`src/rtl/hipass_obu.sv`:
```
// ============================================================================
// Module   : hipass_obu
// Brief    : Toll on-board unit: answers a gate request with the card code,
//            deducts the fare on gate acknowledge, manages top-ups and a beep.
// Revision : 1.0 - initial release
// ============================================================================
`default_nettype none

module hipass_obu #(
    parameter int RESP_DELAY  = 2,
    parameter int HOLD_CYCLES = 4,
    parameter int ACK_TIMEOUT = 16,
    parameter int BEEP_CYCLES = 8
) (
    input  logic       clk,
    input  logic       rst,
    input  logic       gate_req,
    input  logic       gate_ack,
    input  logic       card_present,
    input  logic [3:0] card_id,
    input  logic       load_en,
    input  logic [7:0] load_val,
    input  logic [7:0] fare,
    output logic [3:0] hipass_out,
    output logic       tx_busy,
    output logic [7:0] balance,
    output logic       paid,
    output logic       low_bal,
    output logic       beep
);

    localparam int MAX_AB = (RESP_DELAY > HOLD_CYCLES) ? RESP_DELAY : HOLD_CYCLES;
    localparam int MAX_C  = (MAX_AB > ACK_TIMEOUT) ? MAX_AB : ACK_TIMEOUT;
    localparam int CNT_W  = $clog2(MAX_C + 1);
    localparam int BEEP_W = $clog2(BEEP_CYCLES + 1);

    localparam logic [CNT_W-1:0]  DELAY_LAST = CNT_W'(RESP_DELAY - 1);
    localparam logic [CNT_W-1:0]  HOLD_LAST  = CNT_W'(HOLD_CYCLES - 1);
    localparam logic [CNT_W-1:0]  ACK_LAST   = CNT_W'(ACK_TIMEOUT - 1);
    localparam logic [BEEP_W-1:0] BEEP_LOAD  = BEEP_W'(BEEP_CYCLES);

    typedef enum logic [2:0] {
        S_IDLE     = 3'd0,
        S_DELAY    = 3'd1,
        S_SEND     = 3'd2,
        S_WAIT_ACK = 3'd3,
        S_COOLDOWN = 3'd4
    } state_t;

    state_t              state_q, state_d;
    logic [CNT_W-1:0]    cnt_q, cnt_d;
    logic [3:0]          code_q, code_d;
    logic [7:0]          balance_q, balance_d;
    logic                paid_q, paid_d;
    logic [BEEP_W-1:0]   beep_cnt_q, beep_cnt_d;
    logic                gate_req_q;

    logic                req_rise;
    logic                card_ok;
    logic                abort;
    logic                ack_take;
    logic [8:0]          load_sum;
    logic [7:0]          base_bal;

    assign req_rise = gate_req & ~gate_req_q;
    assign card_ok  = card_present && (card_id != 4'h0) && (card_id != 4'hF);
    assign abort    = ~gate_req | ~card_present;

    // Top-up saturates; a same-cycle deduction is taken from the topped-up value.
    assign load_sum = {1'b0, balance_q} + {1'b0, load_val};
    assign base_bal = load_en ? (load_sum[8] ? 8'hFF : load_sum[7:0]) : balance_q;

    always_comb begin
        state_d    = state_q;
        cnt_d      = cnt_q;
        code_d     = code_q;
        balance_d  = base_bal;
        paid_d     = 1'b0;
        beep_cnt_d = (beep_cnt_q != '0) ? (beep_cnt_q - BEEP_W'(1)) : '0;
        ack_take   = 1'b0;

        case (state_q)
            S_IDLE: begin
                if (req_rise && card_ok && (balance_q >= fare)) begin
                    state_d = S_DELAY;
                    cnt_d   = '0;
                    code_d  = card_id;
                end
            end
            S_DELAY: begin
                if (abort) begin
                    state_d = S_IDLE;
                    cnt_d   = '0;
                end else if (cnt_q == DELAY_LAST) begin
                    state_d = S_SEND;
                    cnt_d   = '0;
                end else begin
                    cnt_d = cnt_q + CNT_W'(1);
                end
            end
            S_SEND: begin
                if (abort) begin
                    state_d = S_IDLE;
                    cnt_d   = '0;
                end else if (gate_ack) begin
                    ack_take = 1'b1;
                    state_d  = S_COOLDOWN;
                    cnt_d    = '0;
                end else if (cnt_q == HOLD_LAST) begin
                    state_d = S_WAIT_ACK;
                    cnt_d   = '0;
                end else begin
                    cnt_d = cnt_q + CNT_W'(1);
                end
            end
            S_WAIT_ACK: begin
                if (gate_ack) begin
                    ack_take = 1'b1;
                    state_d  = S_COOLDOWN;
                    cnt_d    = '0;
                end else if (cnt_q == ACK_LAST) begin
                    state_d = S_COOLDOWN;
                    cnt_d   = '0;
                end else begin
                    cnt_d = cnt_q + CNT_W'(1);
                end
            end
            S_COOLDOWN: begin
                if (!gate_req) begin
                    state_d = S_IDLE;
                end
            end
            default: begin
                state_d = S_IDLE;
                cnt_d   = '0;
            end
        endcase

        if (ack_take && (base_bal >= fare)) begin
            balance_d  = base_bal - fare;
            paid_d     = 1'b1;
            beep_cnt_d = BEEP_LOAD;
        end
    end

    always_ff @(posedge clk or negedge rst) begin
        if (!rst) begin
            state_q    <= S_IDLE;
            cnt_q      <= '0;
            code_q     <= 4'h0;
            balance_q  <= 8'h00;
            paid_q     <= 1'b0;
            beep_cnt_q <= '0;
            gate_req_q <= 1'b0;
        end else begin
            state_q    <= state_d;
            cnt_q      <= cnt_d;
            code_q     <= code_d;
            balance_q  <= balance_d;
            paid_q     <= paid_d;
            beep_cnt_q <= beep_cnt_d;
            gate_req_q <= gate_req;
        end
    end

    assign hipass_out = (state_q == S_SEND) ? code_q : 4'h0;
    assign tx_busy    = (state_q != S_IDLE);
    assign balance    = balance_q;
    assign paid       = paid_q;
    assign low_bal    = (balance_q < fare);
    assign beep       = (beep_cnt_q != '0);

endmodule

`default_nettype wire

```
`config.mk`:
```
export PLATFORM = ihp-sg13g2
export DESIGN_NAME = hipass_obu
export DESIGN_NICKNAME = d
export VERILOG_FILES = /design/src/rtl/hipass_obu.sv
export SDC_FILE = /design/constraint.sdc
export NUM_CORES = 1
export LEC_CHECK = 0
export BUFFER_PORTS_ARGS = -buffer_cell sg13g2_buf_4
export CAP_MARGIN = 20
export CORE_ASPECT_RATIO = 1.5
export CORE_MARGIN = 30
export CORE_UTILIZATION = 51
export CTS_CLUSTER_DIAMETER = 80
export DETAILED_ROUTE_END_ITERATION = 6
export PLACE_DENSITY = 0.75
export SETUP_SLACK_MARGIN = 0.05
export SKIP_LAST_GASP = 1
export SLEW_MARGIN = 5
export SYNTH_ARGS = -nofsm -noshare
export SYNTH_HDL_FRONTEND = slang
export SYNTH_SLANG_ARGS = --single-unit
```
`constraint.sdc`:
```
create_clock -name clk -period 2.2 [get_ports clk]
set_input_delay 0.44 -clock clk [delete_from_list [all_inputs] [get_ports clk]]
set_output_delay 0.44 -clock clk [all_outputs]
set_load 0.005 [all_outputs]
```
==> results of run 1 <==
## metrics by stage
step / worst slack (ps) / util (%) / power, mW / instances / area, sq um
3_3_place_gp: -247 / 64.3 / 1.59 / 457 / 5570
3_5_place_dp: -366 / 64.3 / 1.61 / 457 / 5570
6_report: -134 / 69.7 / 1.85 / 486 / 6030
5_1_grt: -274 / 69.7 / 1.97 / 486 / 6030
2_1_floorplan: -88.7 / - / 1.30 / 338 / 4510
4_1_cts: -21.8 / 67.9 / 1.83 / 480 / 5880
## path summary, 6_finish.rpt
check	depth (start not counted)	slack, ps	to	startpoint
worst max-delay path	17	-130	balance[2]	load_val[1]
worst min-delay path	1	320	beep_cnt_q[0]	beep_cnt_q[0]
worst max register to register	17	-100	beep_cnt_q[3]	balance[2]
worst min register to register	1	320	beep_cnt_q[0]	beep_cnt_q[0]
max in group asynchronous	3	1270	state_q[2]	rst
min in group asynchronous	1	450	cnt_q[1]	rst
## critical path: cells and delay by family
kind,cells,cell delay [ps]
buffers and inverters,5,500
AND/OR/NAND/NOR,7,920
XOR/XNOR,1,140
AO/OA/AOI/OAI,4,400
## registers in the layout (all words and copies together), names as in the netlist
signal and flops:
cnt_q 5, state_q 3, beep_cnt_q 4, gate_req_q 1, code_q 4, paid 1, balance 8
## placed cells by master (no fill, tap or decap), types with 2 or more instances in the layout
cell type / instances
a21o_1: 9
nor4_1: 2
inv_1: 29
or2_1: 4
xor2_1: 6
buf_16: 3
xnor2_1: 19
nand2b_1: 8
buf_4: 44
or3_2: 2
mux2_1: 6
a221oi_1: 9
buf_1: 91
nand4_1: 10
a21oi_1: 24
nor2_1: 28
nand2_1: 35
a22oi_1: 9
o21ai_1: 28
nand3b_1: 2
nand3_1: 13
and3_1: 4
buf_2: 14
and2_1: 12
nor2b_1: 3
buf_8: 4
dfrbpq_1: 25
nor3_1: 16
nor3_2: 5
nand2_2: 2
nor4_2: 12
## power breakdown
part	switching [mW]	internal, mW	total [mW]
Sequential	0.0742	0.788	0.863
Combinational	0.407	0.394	0.801
Clock	0.101	0.0868	0.188
Total	0.583	1.27	1.85
## final cells by class
class | count | area [sq um] | share of cell area (%)
Clock buffer | 5 | 72.6 | 1.20
Clock inverter | 2 | 10.9 | 0.181
Inverter | 28 | 154 | 2.56
Multi-Input combinational cell | 274 | 2930 | 48.6
Sequential cell | 26 | 1280 | 21.2
Timing Repair Buffer | 151 | 1580 | 26.3
## logic make-up after synthesis
logic type | after synthesis | synth area share (%)
simple gates | 163 | 34.8
compound gates | 80 | 18.3
buf+inv | 38 | 8.00
flops | 26 | 28.4
xor+xnor | 25 | 8.08
mux | 6 | 2.42
## routing by layer
metal | track usage (%) | up-vias | wire length [microns]
Metal1 | - | 1519 | -
Metal2 | 18.1 | 1310 | 6460
Metal3 | 7.09 | 117 | 3690
Metal4 | 0.759 | 2 | 905
Metal5 | 0 | - | 2
## what timing repair did
item | CTS | global route
setup buffers | 18 | 7
endpoints found under the setup margin | 12 | 15
pin swaps | 33 | 23
resized for setup | 13 | 12
==> results.py, run 1 <==
metrics = {
    "logic_synthesis": {
        "yosys_warnings": 1,
        "yosysTopAreaCell": "dfrbpq_1",
        "synthTopCellsByArea": "dfrbpq_1 28%, xnor2_1 6.1%, nand2_1 5.8%, o21ai_1 5.7%, a21oi_1 5.1%",
        "post_synth.cell_area_avg_sq_um": 13.3,
        "syn-num-nets": 364,
        "synth_most_common_cell": "nand2_1",
        "synth.distinct_cells": 34,
        "yosysSeqAreaShare_pct": 28.4,
        "ys.flop_type": "dfrbpq_1",
        "synth_top_area_share_pct": 28.4,
        "post_synth_inst_count": 338,
        "synth_common_cells": "36 x nand2_1, 29 x nor2_1, 28 x o21ai_1",
        "netlist_area_sq_um": 4490,
        "ys_ff_latch": 26,
    },
    "sta": {
        "tightest_slew_ps": 283,
        "fin_skew_ps": 7.74,
        "final_hold_viol_count": 0,
        "fin_ws_ps": -134,
        "final.setup.tns_ps": -1220,
        "relSlewSlack_pct": 88.7,
        "fmax_mhz": 428,
        "holdWs_ps": 318,
        "slew_violations": 0,
        "drv_fanout": 0,
        "setup_viol": 12,
        "rsz0062_at_grt": "yes",
        "fin_crit_sh_pct": 106,
        "finalCriticalPeriod_ps": 2330,
    },
    "final_layout": {
        "fill_cells": 453,
        "nNetsFinal": 512,
        "drive_above_1_share_pct": 19.1,
        "antennaDiodeCount": 0,
        "area_delta_synth_final_pct": 34.3,
    },
    "clocking": {
        "h-tree-depth": 2,
        "clock_sinks": 26,
        "clock_tree.root_cell": "buf_4",
        "clk_pin_slew_ps": 50,
        "cts_buffers": 5,
        "cts.hold.buffers_added": 0,
        "insertion_delay_ps": 200,
        "cts_buffer_depth": 2,
        "tritoncts": "built",
    },
    "placed_design": {
        "hpwl_microns": 8950,
        "gp_congestion": 0.539,
        "port_buffers": 41,
    },
    "power_and_ir_drop": {
        "ir_drop_uv": 4520,
        "p_leak_nw": 199,
        "powerDensity_nw_per_um2": 307,
    },
    "floorplanning": {
        "dieArea_sq_um": 23900,
        "start_util_pct": 51.9,
        "num_rows": 30,
        "core_sq_um": 8650,
        "ios": 42,
        "n_tap_cell": 0,
        "die_x_microns": 137,
        "die-height_microns": 175,
    },
    "detailed_routing": {
        "wl_microns": 11100,
        "drt_iter0_markers": 212,
        "routed_via_density": 6.07,
        "vias": 2948,
        "drcViolationCount": 0,
        "wl_per_cell_microns": 22.7,
        "first_pass_iters": 4,
        "ant_nets": 0,
    },
    "run": {
        "maxCapViolCount": 0,
    },
    "setup_path": {
        "start_kind": "input pin",
        "cpMostUsedCell": "buf_2",
        "crit_required_ps": 2260,
        "path_cells": "buf_16 > a22oi_1 > buf_2 > o21ai_1 > nand4_1 > buf_2 > and3_1 > buf_2 > and4_2 > nor4_2 > o21ai_1 > nand4_1 > and3_1 > a221oi_1 > buf_4 > nor4_2 > xor2_1",
        "critPathMaxStageDelay_ps": 170,
        "cp.arrival_ps": 2400,
        "crit_type": "in -> reg",
        "slowest_stage": "nand4_1",
        "path_max_fanout": 5,
        "cp-end-kind": "flop",
    },
    "global_routing": {
        "grt_pass1_wl_microns": 16900,
        "grt.overflow.total": 0,
        "grt_max_degree": 9,
        "grt_antenna_before_repair": 0,
        "gr-usage-all-layers_pct": 6.19,
        "grt_pass1_vias": 2711,
    },
    "run_status": {
        "violations": "negative setup slack",
        "status": "finished, violations left",
    },
    "hold_path": {
        "min_path_type": "reg -> reg",
    },
}
No activity file was read; power rests on OpenSTA's default activity.
==> run 2: changes to the inputs <==
--- a/config.mk
+++ b/config.mk
@@ -12,7 +12,7 @@
 export CORE_UTILIZATION = 51
 export CTS_CLUSTER_DIAMETER = 80
 export DETAILED_ROUTE_END_ITERATION = 6
-export PLACE_DENSITY = 0.75
+export PLACE_DENSITY = 0.77
 export SETUP_SLACK_MARGIN = 0.05
 export SKIP_LAST_GASP = 1
 export SLEW_MARGIN = 5
==> results.py, run 2 (same netlist as run 1, synthesis figures left out) <==
metrics = {
    "clocking": {
        "cts.hold.buffers_added": 0,
        "insertion_delay_ps": 200,
        "tritoncts": "built",
        "cts_buffer_depth": 2,
        "clock_sinks": 26,
        "h-tree-depth": 2,
        "clk_pin_slew_ps": 60,
        "cts_buffers": 5,
        "clock_tree.root_cell": "buf_4",
    },
    "sta": {
        "setup_viol": 13,
        "fin_skew_ps": 7.02,
        "fmax_mhz": 421,
        "rsz0062_at_grt": "yes",
        "fin_crit_sh_pct": 108,
        "final_hold_viol_count": 0,
        "slew_violations": 0,
        "drv_fanout": 0,
        "fin_ws_ps": -178,
        "relSlewSlack_pct": 88.6,
        "tightest_slew_ps": 286,
        "finalCriticalPeriod_ps": 2380,
    },
    "global_routing": {
        "grt_pass1_wl_microns": 17900,
        "grt_max_degree": 9,
        "gr-usage-all-layers_pct": 6.62,
        "grt_pass1_vias": 2789,
        "grt_antenna_before_repair": 0,
        "grt.overflow.total": 0,
    },
    "final_layout": {
        "fill_cells": 413,
        "regArea_sq_um": 1280,
        "area_delta_synth_final_pct": 38.0,
        "nNetsFinal": 524,
        "postLayoutCoreUtil_pct": 71.6,
        "layout_commonest_cell": "buf_1",
        "largest_reg_flops": 8,
        "drive_above_1_share_pct": 20.3,
        "mostFrequentLayoutCells": "99 x buf_1, 45 x buf_4, 34 x nand2_1, 29 x inv_1, 28 x o21ai_1",
        "antennaDiodeCount": 0,
        "multi_input_area_sq_um": 2940,
    },
    "setup_path": {
        "crit_required_ps": 2270,
        "start_kind": "input pin",
        "path_cells": "buf_4 > buf_8 > nor2_2 > nor4_2 > nand4_1 > buf_2 > buf_1 > buf_1 > and2_1 > nand4_1 > buf_1 > a21oi_1 > nand2b_1 > a22oi_1 > and3_1 > a221oi_1 > buf_8 > nor4_2 > xnor2_1",
        "cp-end-kind": "flop",
        "crit_type": "in -> reg",
        "critPathTopFamily": "simple AND/OR/NAND/NOR gates",
        "cp.arrival_ps": 2450,
        "slowest_stage": "nand4_1",
        "critPathMaxStageDelay_ps": 230,
        "path_max_fanout": 8,
        "cpMostUsedCell": "buf_1",
        "critPathBufInv": 7,
    },
    "placed_design": {
        "gp_congestion": 0.514,
        "place_ws_ps": -340,
        "hpwl_microns": 9240,
        "port_buffers": 41,
    },
    "detailed_routing": {
        "routed_via_density": 6.27,
        "first_pass_iters": 5,
        "wl_per_cell_microns": 23.4,
        "drt_iter0_markers": 300,
        "wl_microns": 11700,
        "drcViolationCount": 0,
        "vias": 3120,
        "ant_nets": 0,
    },
    "floorplanning": {
        "die_x_microns": 137,
        "start_util_pct": 51.9,
        "die-height_microns": 175,
        "core_sq_um": 8650,
        "dieArea_sq_um": 23900,
        "num_rows": 30,
        "ios": 42,
        "n_tap_cell": 0,
    },
    "run": {
        "maxCapViolCount": 0,
    },
    "power_and_ir_drop": {
        "powerDensity_nw_per_um2": 308,
        "ir_drop_uv": 3530,
        "p_leak_nw": 197,
    },
    "run_status": {
        "violations": "negative setup slack",
        "status": "finished, violations left",
    },
    "hold_path": {
        "min_path_type": "reg -> reg",
    },
}
[run 2: changes by cell type in the layout (fill, tap and decap cells not counted), sizes merged]
cell	change
buf	+12
[run 2: path summary, 6_finish.rpt]
path                       slack, ps  cells past startpoint        start         end
max                             -180                     19  load_val[4]  balance[1]
min                              320                      1    code_q[0]   code_q[0]
max reg2reg                     -130                     18   balance[4]  balance[1]
min reg2reg                      320                      1    code_q[0]   code_q[0]
max in group asynchronous       1440                      2          rst  balance[3]
min in group asynchronous        440                      1          rst        paid
[run 2: through the flow]
| step | hold slack, ps | setup TNS, ps | total power, mW | instance area, sq um | std cells |
|---|---|---|---|---|---|
| finish | 323 | -1600 | 1.91 | 6200 | 498 |
| detailed placement | 309 | -3810 | 1.62 | 5610 | 459 |
| CTS | 325 | 0 | 1.87 | 6070 | 493 |
| global placement | 300 | -2990 | 1.59 | 5610 | 459 |
| floorplan | 286 | -737 | 1.30 | 4510 | 338 |
| global route | 324 | -3250 | 2.01 | 6200 | 498 |
[run 2: per-layer routing]
layer,wire length (microns),vias up,global-route usage [%]
Metal1,-,1545,-
Metal2,6650,1375,20.1
Metal3,3750,196,7.35
Metal4,1230,4,0.341
Metal5,18,-,0
[run 2: where the power goes]
group          switching [mW]  total, mW  internal [mW]
Clock                   0.111      0.198         0.0871
Sequential             0.0762      0.866          0.789
Combinational           0.424      0.844          0.420
[run 2: what timing repair did]
action / in CTS / in global routing
hold endpoints to repair: 0 / 0
gates resized for setup: 19 / 13
endpoints found under the setup margin: 12 / 14
pin swaps: 33 / 23
setup buffers: 27 / 6
[run 2: area by class of cell]
| cell class | instances | area share (%) |
|---|---|---|
| multi-input combinational | 274 | 47.4 |
| timing repair buffer | 163 | 28.1 |
| sequential | 26 | 20.6 |
| inverter | 28 | 2.49 |
| clock buffer | 5 | 1.17 |
| clock inverter | 2 | 0.176 |
